## src/rtl/cvt_fp_ctrl_if.sv

```systemverilog
// Request/response bus of cvt_fp_ctrl; the sticky-flag signals exist only
// when CVT_FP_STICKY_FLAGS_EN is defined.
interface cvt_fp_ctrl_if #(
    parameter int W        = 32,
    parameter int TAGWIDTH = 5
);
    // Valid/ready: a request transfers on any edge where ciReqValid and
    // coReqReady are both high, a response where coRspValid and ciRspReady are
    // both high; a valid that is not taken must be held by its producer.
    logic                ciReqValid;
    logic                coReqReady;
    logic                ciWay;
    logic [W-1:0]        diA;
    logic [TAGWIDTH-1:0] diTag;
    logic                coRspValid;
    logic                ciRspReady;
    logic [W-1:0]        doY;
    logic [TAGWIDTH-1:0] doTag;
    logic                doNAN;
    logic                doINF;
    logic                ciFlush;
    logic                coBusy;
    logic [1:0]          dbg_state;
`ifdef CVT_FP_STICKY_FLAGS_EN
    logic                ciFlagClr;
    logic                doStickyNAN;
    logic                doStickyINF;
`endif

    modport slave (
        input  ciReqValid, ciWay, diA, diTag, ciRspReady, ciFlush,
`ifdef CVT_FP_STICKY_FLAGS_EN
        input  ciFlagClr,
        output doStickyNAN, doStickyINF,
`endif
        output coReqReady, coRspValid, doY, doTag, doNAN, doINF, coBusy, dbg_state
    );

    modport master (
        output ciReqValid, ciWay, diA, diTag, ciRspReady, ciFlush,
`ifdef CVT_FP_STICKY_FLAGS_EN
        output ciFlagClr,
        input  doStickyNAN, doStickyINF,
`endif
        input  coReqReady, coRspValid, doY, doTag, doNAN, doINF, coBusy, dbg_state
    );
endinterface

```

## src/rtl/cvt_fp_ctrl.sv

```systemverilog
// Two-tick int<->float conversion controller around one combinational converter.
// Optional sticky NaN/INF flags are enabled by defining CVT_FP_STICKY_FLAGS_EN.
module cvt_fp_conv #(
    parameter  int LOGWIDTH  = 5,
    parameter  int EXPWIDTH  = 8,
    parameter  int MANTWIDTH = 23,
    localparam int W         = 2**LOGWIDTH
) (
    input  logic         way,
    input  logic [W-1:0] a,
    output logic [W-1:0] y,
    output logic         nan,
    output logic         inf
);
    localparam int           BIAS     = 2**(EXPWIDTH-1) - 1;
    localparam logic [W-1:0] LOW_MASK = W'((64'd1 << (EXPWIDTH-1)) - 64'd1);
    localparam logic [W-1:0] MAX_POS  = {1'b0, {(W-1){1'b1}}};
    localparam logic [W-1:0] MIN_NEG  = {1'b1, {(W-1){1'b0}}};

    logic                 i_sign;
    logic [W-1:0]         i_mag;
    logic [W-1:0]         i_norm;
    int                   i_msb;
    logic [MANTWIDTH-1:0] i_mant;
    logic                 i_guard;
    logic                 i_sticky;
    logic                 i_rnd;
    logic [MANTWIDTH:0]   i_mant_r;
    logic [EXPWIDTH-1:0]  i_exp;
    logic [W-1:0]         i2f;

    // Word to float: round to nearest, ties to even.
    always_comb begin
        i_sign = a[W-1];
        i_mag  = i_sign ? (~a + 1'b1) : a;
        i_msb  = 0;
        for (int k = 0; k < W; k++) begin
            if (i_mag[k]) i_msb = k;
        end
        i_norm   = i_mag << (W - 1 - i_msb);
        i_mant   = i_norm[W-2 -: MANTWIDTH];
        i_guard  = i_norm[W-2-MANTWIDTH];
        i_sticky = |(i_norm & LOW_MASK);
        i_rnd    = i_guard & (i_sticky | i_mant[0]);
        i_mant_r = {1'b0, i_mant} + {{MANTWIDTH{1'b0}}, i_rnd};
        i_exp    = EXPWIDTH'(BIAS + i_msb) + EXPWIDTH'(i_mant_r[MANTWIDTH]);
        if (i_mag == '0) i2f = '0;
        else             i2f = {i_sign, i_exp, i_mant_r[MANTWIDTH-1:0]};
    end

    logic                 f_sign;
    logic [EXPWIDTH-1:0]  f_exp;
    logic [MANTWIDTH-1:0] f_mant;
    int                   f_ue;
    logic [W-1:0]         f_sig;
    logic [W-1:0]         f_mag;
    logic [W-1:0]         f2i;
    logic                 f_nan;
    logic                 f_inf;

    // Float to word: truncate toward zero, saturate on overflow/infinity,
    // NaN gives the largest positive word.
    always_comb begin
        f_sign = a[W-1];
        f_exp  = a[W-2 -: EXPWIDTH];
        f_mant = a[MANTWIDTH-1:0];
        f_ue   = int'(f_exp) - BIAS;
        f_sig  = W'({1'b1, f_mant});
        f_mag  = '0;
        f_nan  = 1'b0;
        f_inf  = 1'b0;
        f2i    = '0;
        if (f_exp == '1) begin
            if (f_mant != '0) begin
                f_nan = 1'b1;
                f2i   = MAX_POS;
            end else begin
                f_inf = 1'b1;
                f2i   = f_sign ? MIN_NEG : MAX_POS;
            end
        end else if (f_ue < 0) begin
            f2i = '0;
        end else if (f_ue >= W - 1) begin
            if (f_sign && f_ue == W - 1 && f_mant == '0) begin
                f2i = MIN_NEG;
            end else begin
                f_inf = 1'b1;
                f2i   = f_sign ? MIN_NEG : MAX_POS;
            end
        end else begin
            if (f_ue >= MANTWIDTH) f_mag = f_sig << (f_ue - MANTWIDTH);
            else                   f_mag = f_sig >> (MANTWIDTH - f_ue);
            f2i = f_sign ? (~f_mag + 1'b1) : f_mag;
        end
    end

    assign y   = way ? f2i : i2f;
    assign nan = f_nan;
    assign inf = f_inf;
endmodule

module cvt_fp_ctrl #(
    parameter int LOGWIDTH  = 5,
    parameter int EXPWIDTH  = 8,
    parameter int MANTWIDTH = 23,
    parameter int TAGWIDTH  = 5
) (
    input logic          ciClk,
    input logic          ciRst_n,
    cvt_fp_ctrl_if.slave bus
);
    localparam int W = 2**LOGWIDTH;

    if (W != EXPWIDTH + MANTWIDTH + 1) begin : g_bad_params
        $error("cvt_fp_ctrl: 2**LOGWIDTH must equal EXPWIDTH+MANTWIDTH+1");
    end

    typedef enum logic [1:0] {
        IDLE = 2'b00,
        CONV = 2'b01,
        DONE = 2'b10
    } state_t;

    state_t              state;
    state_t              state_next;
    logic [W-1:0]        op_a;
    logic                op_way;
    logic [TAGWIDTH-1:0] op_tag;
    logic [W-1:0]        y_q;
    logic [TAGWIDTH-1:0] tag_q;
    logic                nan_q;
    logic                inf_q;
    logic [W-1:0]        conv_y;
    logic                conv_nan;
    logic                conv_inf;
    logic                req_ready;
    logic                rsp_valid;
    logic                busy;
    logic                accept;
    logic                handoff;

    cvt_fp_conv #(
        .LOGWIDTH (LOGWIDTH),
        .EXPWIDTH (EXPWIDTH),
        .MANTWIDTH(MANTWIDTH)
    ) u_conv (
        .way(op_way),
        .a  (op_a),
        .y  (conv_y),
        .nan(conv_nan),
        .inf(conv_inf)
    );

    always_ff @(posedge ciClk) begin
        if (!ciRst_n) state <= IDLE;
        else          state <= state_next;
    end

    // Flush overrides every transition; the unused encoding falls back to IDLE.
    always_comb begin
        state_next = IDLE;
        case (state)
            IDLE:    state_next = accept ? CONV : IDLE;
            CONV:    state_next = DONE;
            DONE:    state_next = bus.ciRspReady ? (accept ? CONV : IDLE) : DONE;
            default: state_next = IDLE;
        endcase
        if (bus.ciFlush) state_next = IDLE;
    end

    always_comb begin
        req_ready = 1'b0;
        rsp_valid = 1'b0;
        busy      = 1'b0;
        case (state)
            IDLE: req_ready = 1'b1;
            CONV: busy      = 1'b1;
            DONE: begin
                busy      = 1'b1;
                rsp_valid = 1'b1;
                req_ready = bus.ciRspReady;
            end
            default: ;
        endcase
        req_ready = req_ready & ~bus.ciFlush & ciRst_n;
    end

    assign accept  = bus.ciReqValid & req_ready;
    assign handoff = (state == DONE) & bus.ciRspReady;

    always_ff @(posedge ciClk) begin
        if (!ciRst_n) begin
            op_a   <= '0;
            op_way <= 1'b0;
            op_tag <= '0;
            y_q    <= '0;
            tag_q  <= '0;
            nan_q  <= 1'b0;
            inf_q  <= 1'b0;
        end else begin
            if (accept) begin
                op_a   <= bus.diA;
                op_way <= bus.ciWay;
                op_tag <= bus.diTag;
            end
            if (state == CONV && !bus.ciFlush) begin
                y_q   <= conv_y;
                tag_q <= op_tag;
                nan_q <= op_way & conv_nan;
                inf_q <= op_way & conv_inf;
            end
        end
    end

`ifdef CVT_FP_STICKY_FLAGS_EN
    logic sticky_nan;
    logic sticky_inf;

    // A setting handoff wins over a same-cycle clear.
    always_ff @(posedge ciClk) begin
        if (!ciRst_n) begin
            sticky_nan <= 1'b0;
            sticky_inf <= 1'b0;
        end else begin
            if (handoff && nan_q)   sticky_nan <= 1'b1;
            else if (bus.ciFlagClr) sticky_nan <= 1'b0;
            if (handoff && inf_q)   sticky_inf <= 1'b1;
            else if (bus.ciFlagClr) sticky_inf <= 1'b0;
        end
    end

    assign bus.doStickyNAN = sticky_nan;
    assign bus.doStickyINF = sticky_inf;
`else
    logic unused_handoff;
    assign unused_handoff = handoff;
`endif

    assign bus.coReqReady = req_ready;
    assign bus.coRspValid = rsp_valid;
    assign bus.coBusy     = busy;
    assign bus.doY        = y_q;
    assign bus.doTag      = tag_q;
    assign bus.doNAN      = nan_q;
    assign bus.doINF      = inf_q;
    assign bus.dbg_state  = state;
endmodule

```

## src/flat_wrapper.sv

```systemverilog
// flat-port wrapper written by rule: the top's interface ports become plain ports
module cvt_fp_ctrl_flat 
#(
    parameter int LOGWIDTH  = 5,
    parameter int EXPWIDTH  = 8,
    parameter int MANTWIDTH = 23,
    parameter int TAGWIDTH  = 5
)
  (ciClk, ciRst_n, bus_ciReqValid, bus_ciWay, bus_diA, bus_diTag, bus_ciRspReady, bus_ciFlush, bus_coReqReady, bus_coRspValid, bus_doY, bus_doTag, bus_doNAN, bus_doINF, bus_coBusy, bus_dbg_state);
  cvt_fp_ctrl_if #(.W(32), .TAGWIDTH(TAGWIDTH)) bus_i ();
  input logic ciClk;
  input logic ciRst_n;
  input wire logic [$bits(bus_i.ciReqValid)-1:0] bus_ciReqValid;
  input wire logic [$bits(bus_i.ciWay)-1:0] bus_ciWay;
  input wire logic [$bits(bus_i.diA)-1:0] bus_diA;
  input wire logic [$bits(bus_i.diTag)-1:0] bus_diTag;
  input wire logic [$bits(bus_i.ciRspReady)-1:0] bus_ciRspReady;
  input wire logic [$bits(bus_i.ciFlush)-1:0] bus_ciFlush;
  output wire logic [$bits(bus_i.coReqReady)-1:0] bus_coReqReady;
  output wire logic [$bits(bus_i.coRspValid)-1:0] bus_coRspValid;
  output wire logic [$bits(bus_i.doY)-1:0] bus_doY;
  output wire logic [$bits(bus_i.doTag)-1:0] bus_doTag;
  output wire logic [$bits(bus_i.doNAN)-1:0] bus_doNAN;
  output wire logic [$bits(bus_i.doINF)-1:0] bus_doINF;
  output wire logic [$bits(bus_i.coBusy)-1:0] bus_coBusy;
  output wire logic [$bits(bus_i.dbg_state)-1:0] bus_dbg_state;
  assign bus_i.ciReqValid = bus_ciReqValid;
  assign bus_i.ciWay = bus_ciWay;
  assign bus_i.diA = bus_diA;
  assign bus_i.diTag = bus_diTag;
  assign bus_i.ciRspReady = bus_ciRspReady;
  assign bus_i.ciFlush = bus_ciFlush;
  assign bus_coReqReady = bus_i.coReqReady;
  assign bus_coRspValid = bus_i.coRspValid;
  assign bus_doY = bus_i.doY;
  assign bus_doTag = bus_i.doTag;
  assign bus_doNAN = bus_i.doNAN;
  assign bus_doINF = bus_i.doINF;
  assign bus_coBusy = bus_i.coBusy;
  assign bus_dbg_state = bus_i.dbg_state;
  cvt_fp_ctrl #(.LOGWIDTH(LOGWIDTH), .EXPWIDTH(EXPWIDTH), .MANTWIDTH(MANTWIDTH), .TAGWIDTH(TAGWIDTH)) u_core (.ciClk(ciClk), .ciRst_n(ciRst_n), .bus(bus_i));
endmodule
```

## config.mk

```make
export PLATFORM = ihp-sg13g2
export DESIGN_NAME = cvt_fp_ctrl_flat
export DESIGN_NICKNAME = d
export VERILOG_FILES = /design/src/rtl/cvt_fp_ctrl_if.sv /design/src/rtl/cvt_fp_ctrl.sv /design/src/flat_wrapper.sv
export SDC_FILE = /design/constraint.sdc
export NUM_CORES = 1
export LEC_CHECK = 0
export CELL_PAD_IN_SITES_DETAIL_PLACEMENT = 1
export CELL_PAD_IN_SITES_GLOBAL_PLACEMENT = 1
export CORE_MARGIN = 20
export CORE_UTILIZATION = 35
export DETAILED_ROUTE_END_ITERATION = 10
export DONT_BUFFER_PORTS = 1
export PLACE_DENSITY = 0.57
export SLEW_MARGIN = 10
export SYNTH_ARGS = -nofsm -noshare
export SYNTH_HDL_FRONTEND = slang
export SYNTH_HIERARCHICAL = 1
export SYNTH_SLANG_ARGS = --single-unit
export TNS_END_PERCENT = 100
```

## constraint.sdc

```tcl
create_clock -name ciClk -period 3.95 [get_ports ciClk]
set_input_delay 0.1975 -clock ciClk [delete_from_list [all_inputs] [get_ports ciClk]]
set_output_delay 0.1975 -clock ciClk [all_outputs]
set_load 0.02 [all_outputs]
```

# After elaboration in Yosys (flattened, before gate mapping)
# Index checks and enable logic that the tools add are counted.
# totals
ff_bits	79
output_inout_bits	44
# classes
add_sub_neg	9
n_lt_le_gt_ge	3
n_eq_ne	4
n_shift	3
n_mux	58
bitwise_logic	11
n_reduce_logical	11
# ops
cell	count
$mux W32	43
$add A32 B1 Y32 const B	2
$not A32 Y32	2
$logic_not A32 Y1	1
$shl A24 B32 Y32	1
$shl A32 B32 Y31	1
$shr A24 B32 Y32	1
$sub A6 B32 Y32 const A	1
$add A23 B1 Y24	1
$logic_not A23 Y1	1
$reduce_bool A23 Y1	1
$ge A9 B6 Y1 const B	2
$mux W1	11
$sub A6 B9 Y10 const A	1
$sub A9 B6 Y10 const B	1
$eq A9 B6 Y1 const B	1
$lt A9 B1 Y1 const B	1
$sub A8 B7 Y9 const B	1
$add A8 B1 Y8	1
$add A8 B8 Y8 const A	1
$eq A8 B8 Y1 const B	1
$reduce_or A7 Y1	1
$and A1 B1 Y1	6
$pmux W2 S3	1
other kinds (10)	15

# Depth between registers and ports, before layout
# Gate-level depths: netlist of run 1.
# logic_depth
ltp_word	43
depth_mapped	29

# Hierarchy
# Netlist of run 1, hierarchy kept.
# by_module_without_submodules
mod	n_inst	cells_per_inst	area_per_inst_um2
cvt_fp_conv	1	1820	19354.5
cvt_fp_ctrl	1	319	6428.4

# Worst setup path before layout of run 1
# No wires, ideal clock.
# synth_timing
path_type	register to register
from	register u_core.op_a[6]
to	register u_core.y_q[19], in the netlist u_core/bus.doY[19]
setup_ns	0.126
t_arrival_ns	3.291
setup_slack_ns	0.533
path_stages_with_launch	28
cell_sequence	dfrbpq_1 buf_8 or4_1 buf_4 or4_1 buf_2 o21ai_1 mux2_1 or2_1 or4_1 buf_4 and2_1 buf_2 buf_8 nor4_2 o21ai_1 a22oi_1 buf_2 nand4_1 buf_2 or3_1 buf_4 nor4_2 buf_8 nand2_1 a221oi_1 nand3_1 a21oi_1
# synth_via
elab_chain_len	37
# synth_rtl
element	line	source
start, declared	cvt_fp_ctrl.sv:126	logic [W-1:0] op_a;
start signal, assigned	cvt_fp_ctrl.sv:202	op_a <= bus.diA;
$not A32 Y32	cvt_fp_ctrl.sv:35	i_mag = i_sign ? (~a + 1'b1) : a;
$add A32 B1 Y32	cvt_fp_ctrl.sv:35	
$mux W32	cvt_fp_ctrl.sv:35	
$mux W32 (26 in series)	cvt_fp_ctrl.sv:38	if (i_mag[k]) i_msb = k;
$sub A6 B32 Y32	cvt_fp_ctrl.sv:40	i_norm = i_mag << (W - 1 - i_msb);
$shl A32 B32 Y31	cvt_fp_ctrl.sv:40	
$reduce_or A7 Y1	cvt_fp_ctrl.sv:43	i_sticky = |(i_norm & LOW_MASK);
$or A1 B1 Y1	cvt_fp_ctrl.sv:44	i_rnd = i_guard & (i_sticky | i_mant[0]);
$and A1 B1 Y1	cvt_fp_ctrl.sv:44	
$add A23 B1 Y24	cvt_fp_ctrl.sv:45	i_mant_r = {1'b0, i_mant} + {{MANTWIDTH{1'b0}}, i_rnd};
$mux W32	cvt_fp_ctrl.sv:47	if (i_mag == '0) i2f = '0;
$mux W32 (*)	cvt_fp_ctrl.sv:97	assign y = way ? f2i : i2f;
named net u_core.conv_y[19]	cvt_fp_ctrl.sv:133	logic [W-1:0] conv_y;
end signal, assigned	cvt_fp_ctrl.sv:207	y_q <= conv_y;
end, declared	cvt_fp_ctrl.sv:129	logic [W-1:0] y_q;
# The timed path passes the listed nets; every way through them passes the cells marked *. The select of a mux whose other input is x is not followed.
# A chain may end at the register's enable or synchronous reset.

# Worst setup path in the final report of run 1
# layout_timing
from	register u_core.op_a[7]
to	register u_core.y_q[15], in the netlist u_core/bus.doY[15]
# layout_via
elab_chain_len	36
# layout_rtl
element	line
$not A32 Y32	cvt_fp_ctrl.sv:35
$add A32 B1 Y32	cvt_fp_ctrl.sv:35
$mux W32	cvt_fp_ctrl.sv:35
$mux W32 (25 in series)	cvt_fp_ctrl.sv:38
$sub A6 B32 Y32	cvt_fp_ctrl.sv:40
$shl A32 B32 Y31	cvt_fp_ctrl.sv:40
$reduce_or A7 Y1	cvt_fp_ctrl.sv:43
$or A1 B1 Y1	cvt_fp_ctrl.sv:44
$and A1 B1 Y1	cvt_fp_ctrl.sv:44
$add A23 B1 Y24	cvt_fp_ctrl.sv:45
$mux W32	cvt_fp_ctrl.sv:47
$mux W32 (*)	cvt_fp_ctrl.sv:97
named net u_core.conv_y[15]	cvt_fp_ctrl.sv:133
# Marked as above.

==> impl_metrics.env, run 1 <==
export IMPL_violations="max-fanout violations"
export IMPL_synthTopCellsByCount="o21ai_1 (194), buf_1 (190), a21oi_1 (169)"
export IMPL_switching_share=0.416
export IMPL_fillerInstances=5551
export IMPL_drv_cap=0
export IMPL_status="complete, but fails checks"
export IMPL_row_count=71
export IMPL_port_buffers=0
export IMPL_layout_setup_ws_ns=0.0290
export IMPL_r2r_cells=26
export IMPL_synth_compound_area_frac=0.231
export IMPL_area_growth_synth_to_final_pct=10.2
export IMPL_slowest_delay_ns=0.27
export IMPL_switchingPower_mw=1.92
export IMPL_post_route_util=0.391
export IMPL_core_area_um2=72800
export IMPL_yosysUniqueCellTypes=37
export IMPL_grt_use_total=0.117
export IMPL_critPathArrivalTime_ns=4.12
export IMPL_netlist_area_um2=25800
export IMPL_synth_comb_area_leader="simple AND/OR/NAND/NOR gates"
export IMPL_rrSetupSlack_ns=0.03
export IMPL_root_buffer="buf_8"
export IMPL_num_vias=17348
export IMPL_p_leak_nw=2660
export IMPL_p_total_mw=4.61
export IMPL_wl_per_cell_um=37.3
export IMPL_routed_wl_um=89300
export IMPL_drtAntennaViolNets=0
export IMPL_synth_top_cell_area_share=0.150
export IMPL_fin_crit_sh=0.993
export IMPL_drive_gt1_frac=0.0547
export IMPL_max_freq_mhz=255
export IMPL_grt_pass1_vias=17153
export IMPL_drc=0
export IMPL_start_util=0.354
export IMPL_worst_path_max_delay_cell="or4_1"
export IMPL_synth_simple_area_share=0.310
export IMPL_dr_pass1_iters=5
export IMPL_clk_pin_slew_ns=0.03
export IMPL_power_frac_seq=0.251
export IMPL_ys_top_cells_by_area="dfrbpq_1 (15%), mux2_1 (10%), o21ai_1 (6.8%)"
export IMPL_cp_end_kind="flip-flop"
export IMPL_insertion_delay_ns=0.32
export IMPL_pre_cts_ws_ns=-0.185
export IMPL_cts_buffers=17
export IMPL_p_per_area_nw_per_um2=162
export IMPL_crit_fanout=8
export IMPL_design_area_um2=28400
export IMPL_worst_path_most_repeated_cell="buf_2"
export IMPL_layout_cells_non_filler=2395
export IMPL_cp_top_family="simple AND/OR/NAND/NOR gates"
export IMPL_fp_dieArea_um2=97000
export IMPL_vdd_drop_max_uv=2590
export IMPL_seq_area_frac_synth=0.150
export IMPL_path_class="flip-flop to flip-flop"
export IMPL_hold_class="input pin to flip-flop"
export IMPL_start_kind="flip-flop"
export IMPL_setup_viol=0
export IMPL_diodes=0
export IMPL_hold_depth=2
export IMPL_synth_xor_area_share=0.0439
export IMPL_placed_cell_area_um2=26200
export IMPL_period_needed_ns=3.92
export IMPL_cp_num_cells=26
export IMPL_cts_num_sinks=79
export IMPL_cts_tree="built"
export IMPL_clockBufferDepth=2
export IMPL_critPathBufInv=9
export IMPL_synth_seq_cells=79
export IMPL_hpwlAfterDp_um=74700
export IMPL_fin_nets=2439
export IMPL_syn_area_per_cell_um2=12.1
export IMPL_report_final_slew_viol_count=0
export IMPL_num_tap_cells=0
export IMPL_final_hold_viol_count=0
export IMPL_fanout_violations=1
export IMPL_crit_start="u_core/op_a[7]"
export IMPL_tightestPinTransition_ns=0.640
export IMPL_cp_endpoint="u_core/bus.doY[15]"
export IMPL_overflow=0
export IMPL_clock_skew_ns=0.0126
export IMPL_grt_pass1_wl_um=131000
export IMPL_pwr_share_comb=0.554
export IMPL_regToRegStartpoint="u_core/op_a[7]"
export IMPL_grt_max_degree=43
export IMPL_die_w_um=311
export IMPL_synth_top_area_cell="dfrbpq_1"
export IMPL_regToRegEndpoint="u_core/bus.doY[15]"
export IMPL_synth_mux_area_fraction=0.140
export IMPL_htreeDepth=4
export IMPL_antenna_found_initial=0
export IMPL_p_int_mw=2.69
export IMPL_critPathRequiredTime_ns=4.15
export IMPL_drt_iter0_drc=1489
export IMPL_synth_main_ff_cell="dfrbpq_1"
export IMPL_yosysWarnings=5
export IMPL_synth_most_common_cell="o21ai_1"
export IMPL_io_pins=87
export IMPL_p_clk_frac=0.195
export IMPL_dpl_cell_count=2270
export IMPL_syn_inst=2139
export IMPL_routabilityCongestion=0.548
export IMPL_fp_dieH_um=311
export IMPL_max_slew_margin_rel=0.745
export IMPL_via_per_inst=7.24
[sequential cells by signal (all words and copies together) (netlist names)]
signal / count
u_core/op_a: 32
u_core/op_way: 1
u_core/op_tag: 5
u_core/bus.doY: 32
u_core/bus.doNAN: 1
u_core/bus.doTag: 5
u_core/bus.dbg_state: 2
u_core/bus.doINF: 1
[routing by layer]
| layer | GRT usage | wire, µm | vias to the layer above |
|---|---|---|---|
| Metal1 | - | - | 8199 |
| Metal2 | 0.290 | 44500 | 8419 |
| Metal3 | 0.184 | 39200 | 718 |
| Metal4 | 0.00633 | 5550 | 12 |
| Metal5 | 0 | 68 | - |
[through the flow]
| stage | TNS (ns) | hold slack [ns] |
|---|---|---|
| 2_1_floorplan | 0 | 0.274 |
| 3_3_place_gp | -0.148 | 0.289 |
| 3_5_place_dp | -1.49 | 0.289 |
| 4_1_cts | 0 | 0.00275 |
| 5_1_grt | -0.631 | 0.0168 |
| 6_report | 0 | 0.0592 |
[worst register-to-register path: stages (launching register included)]
cell	delay (ns)
dfrbpq_2	0.22
or4_1	0.25
buf_2	0.16
or4_1	0.28
buf_1	0.11
nor3_2	0.10
mux2_1	0.20
a22oi_1	0.08
buf_2	0.12
nand2_2	0.09
buf_2	0.14
buf_2	0.15
buf_1	0.11
nor3_1	0.11
a21oi_1	0.12
a221oi_1	0.23
a22oi_1	0.18
o21ai_1	0.10
nand4_1	0.14
buf_2	0.12
buf_1	0.08
nor4_2	0.20
buf_1	0.13
xnor2_1	0.11
a22oi_1	0.11
nand3_1	0.09
a21oi_1	0.07
[cell families (layout without fill, tap and decap cells)]
group | count (synthesis) | in the layout
DFF | 79 | 79
xor gates and xnor gates | 78 | 78
muxes | 170 | 170
buffers and inverters | 362 | 540
AOI/OAI and AO/OA | 574 | 574
other | 1 | 79
and+or+nand+nor | 875 | 875
[cell type report]
cell class                      count  area [µm²]  share of cell area
Sequential cell                    79        3870               0.136
Timing Repair Buffer              485        4110               0.145
Inverter                           37         201             0.00709
Clock inverter                      1        5.44            0.000191
Tie cell                           79         573              0.0202
Multi-Input combinational cell   1697       18900               0.665
Clock buffer                       17         749              0.0264
[what timing repair did]
action,4_1_cts,5_1_grt
setup buffers,1,66
resized for setup,4,52
hold buffers,38,2
endpoints found under the hold margin,37,2
pin swaps,4,56
gates cloned,0,0
setup endpoints to repair,18,24
[cells in the final DEF (no fill, tap or decap), drive strengths merged, types with 79 or more instances in the layout]
master,instances
a221oi,85
o21ai,194
nand2,169
and2,91
buf,462
nand3,127
a22oi,88
tiehi,79
dfrbpq,79
mux2,144
a21oi,171
nor2,161
[worst min-delay path by stage]
stage	start	to	slack [ns]
after detailed placement	u_core/op_tag[0]	u_core/bus.doTag[0]	0.29
after floorplan	u_core/op_tag[0]	u_core/bus.doTag[0]	0.27
after global placement	u_core/op_tag[2]	u_core/bus.doTag[2]	0.29
final	bus_ciFlush	u_core/bus.doNAN	0.06
after CTS	bus_diA[21]	u_core/op_a[21]	0.003
after global routing	bus_ciFlush	u_core/bus.doY[7]	0.02
[power by group through the flow]
stage | Sequential, mW | Combinational (mW) | Clock (mW)
6_report | 1.16 | 2.56 | 0.899
5_1_grt | 1.16 | 2.73 | 0.968
4_1_cts | 1.16 | 2.38 | 0.925
3_5_place_dp | 1.17 | 2.34 | 0
3_3_place_gp | 1.17 | 2.32 | 0
2_1_floorplan | 1.15 | 1.70 | 0
No activity file was read; power rests on OpenSTA's default activity.
==> run 2, diff against run 1 <==
Settings changed: PLACE_DENSITY 0.57 to 0.65, RECOVER_POWER from default to 100.
==> run 2 against run 1 <==
The run still ends with max-fanout violations unresolved. Cell count shrank 0.84%. Worst setup slack gained 0.014 ns. Via count grew 0.74%. Design area shrank 0.67%. Sequential share of layout area grew 0.085 points. Clock skew grew 0.017 ns. Critical path depth shrank 5. First-iteration DRC count shrank 9.8%. Sequential power is essentially flat. Hold slack gained 0.0041 ns. Combinational power shrank 3%. Highest routed layer unchanged.
==> impl_metrics.env, run 2 (synthesis gave the netlist of run 1 again) <==
export IMPL_start_kind="flip-flop"
export IMPL_clockBufferDepth=2
export IMPL_wl_metal4_um=5150
export IMPL_drt_iter0_drc=1343
export IMPL_hold_class="input pin to flip-flop"
export IMPL_grt_use_total=0.112
export IMPL_p_leak_nw=2670
export IMPL_p_per_area_nw_per_um2=161
export IMPL_critPathBufInv=4
export IMPL_regToRegStartpoint="u_core/op_a[24]"
export IMPL_final_common_cell="buf_1"
export IMPL_area_growth_synth_to_final_pct=9.49
export IMPL_antenna_found_initial=0
export IMPL_fp_dieArea_um2=97000
export IMPL_insertion_delay_ns=0.33
export IMPL_vdd_drop_max_uv=6450
export IMPL_pwr_share_comb=0.548
export IMPL_fin_nets=2419
export IMPL_routed_wl_um=87000
export IMPL_p_clk_frac=0.196
export IMPL_final_cell_mix="buf_1 (356), o21ai_1 (194), a21oi_1 (167), nand2_1 (166), nor2_1 (154)"
export IMPL_via_per_inst=7.36
export IMPL_setup_viol=0
export IMPL_drc=0
export IMPL_grt_pass1_vias=17177
export IMPL_critPathRequiredTime_ns=4.16
export IMPL_crit_fanout=6
export IMPL_tightestPinTransition_ns=0.527
export IMPL_critical_path_cell_chain="or4_1, or4_1, buf_4, o21ai_1, mux2_1, or2_1, or4_1, buf_1, buf_1, a21o_1, a21oi_1, a22oi_1, nand4_1, nand4_1, or3_1, buf_1, or4_1, nor4_1, or4_1, nand3_1, a21oi_1"
export IMPL_diodes=0
export IMPL_worst_path_max_delay_cell="or4_1"
export IMPL_start_util=0.354
export IMPL_max_freq_mhz=256
export IMPL_crit_start="u_core/op_a[24]"
export IMPL_cts_buffers=17
export IMPL_drv_cap=0
export IMPL_path_class="flip-flop to flip-flop"
export IMPL_dr_pass1_iters=5
export IMPL_critPathArrivalTime_ns=4.11
export IMPL_cp_end_kind="flip-flop"
export IMPL_fin_tns_setup_ns=0
export IMPL_drtAntennaViolNets=0
export IMPL_grt_max_degree=41
export IMPL_hp_start="bus_ciFlush"
export IMPL_fanout_violations=3
export IMPL_p_int_mw=2.69
export IMPL_io_pins=87
export IMPL_core_area_um2=72800
export IMPL_port_buffers=0
export IMPL_switching_share=0.407
export IMPL_drive_gt1_frac=0.0501
export IMPL_worst_path_most_repeated_cell="or4_1"
export IMPL_slowest_delay_ns=0.34
export IMPL_wl_per_cell_um=36.6
export IMPL_p_total_mw=4.53
export IMPL_row_count=71
export IMPL_routabilityCongestion=0.545
export IMPL_clk_pin_slew_ns=0.03
export IMPL_num_vias=17476
export IMPL_num_tap_cells=0
export IMPL_cts_num_sinks=79
export IMPL_die_w_um=311
export IMPL_cp_top_family="simple AND/OR/NAND/NOR gates"
export IMPL_switchingPower_mw=1.84
export IMPL_metal2_length_um=40000
export IMPL_fp_dieH_um=311
export IMPL_hpwlAfterDp_um=72200
export IMPL_status="complete, but fails checks"
export IMPL_clock_skew_ns=0.0295
export IMPL_htreeDepth=4
export IMPL_power_frac_seq=0.255
export IMPL_max_slew_margin_rel=0.790
export IMPL_final_hold_viol_count=0
export IMPL_root_buffer="buf_8"
export IMPL_grt_pass1_wl_um=127000
export IMPL_violations="max-fanout violations"
export IMPL_cts_tree="built"
export IMPL_overflow=0
export IMPL_period_needed_ns=3.91
export IMPL_report_final_slew_viol_count=0
export IMPL_route_metal3_wl_um=41400
export IMPL_fin_crit_sh=0.989
==> run 2: cell types whose count changed in the layout (fill, tap and decap cells not counted), sizes merged <==
cell / before / now
buf: 462 / 436
dlygate4sd3: 40 / 46
==> run 2: through the flow <==
stage                     setup slack [ns]  instances   util  hold slack (ns)  cell area [µm²]
after global placement              0.0411       2252  0.358            0.289            26000
after global routing               -0.0535       2375  0.388          0.00758            28200
after CTS                           0.0252       2316  0.378         0.000816            27500
after detailed placement            -0.118       2252  0.358            0.294            26000
after floorplan                      0.533       2217      -            0.274            26400
final                               0.0428       2375  0.388           0.0634            28200
==> run 2: per-layer routing <==
layer / up-vias / share of wire / track usage
Metal4: 38 / 0.059 / 0.00258
Metal5: - / 0.0043 / 0.000736
Metal1: 8168 / - / -
Metal2: 8465 / 0.46 / 0.258
Metal3: 805 / 0.48 / 0.192
==> run 2: power groups by stage <==
stage,registers (mW),clock network [mW],logic [mW]
after global routing,1.16,0.958,2.65
after floorplan,1.15,0,1.70
final,1.16,0.889,2.49
after CTS,1.16,0.911,2.29
after detailed placement,1.17,0,2.26
after global placement,1.17,0,2.22
==> run 2: timing repair <==
| item | 4_1_cts | 5_1_grt |
|---|---|---|
| setup buffers | 4 | 55 |
| pin swaps | 2 | 43 |
| hold buffers | 42 | 4 |
| endpoints found under the hold margin | 45 | 9 |
| gates resized for setup | 0 | 48 |
| endpoints found under the setup margin | 12 | 24 |
==> run 2: layout make-up <==
type	instances	area, µm²
Clock buffer	17	749
Clock inverter	1	5.44
Fill cell	5583	44600
Inverter	37	201
Multi-Input combinational cell	1697	18800
Sequential cell	79	3870
Tie cell	79	573
Timing Repair Buffer	465	4010
==> run 2: worst paths after layout <==
path	slack, ns	cells past startpoint	to
max	0.04	21	u_core/bus.doY[24]
min	0.06	2	u_core/bus.doTag[3]
max reg2reg	0.04	21	u_core/bus.doY[24]
min reg2reg	0.30	2	u_core/bus.doTag[2]
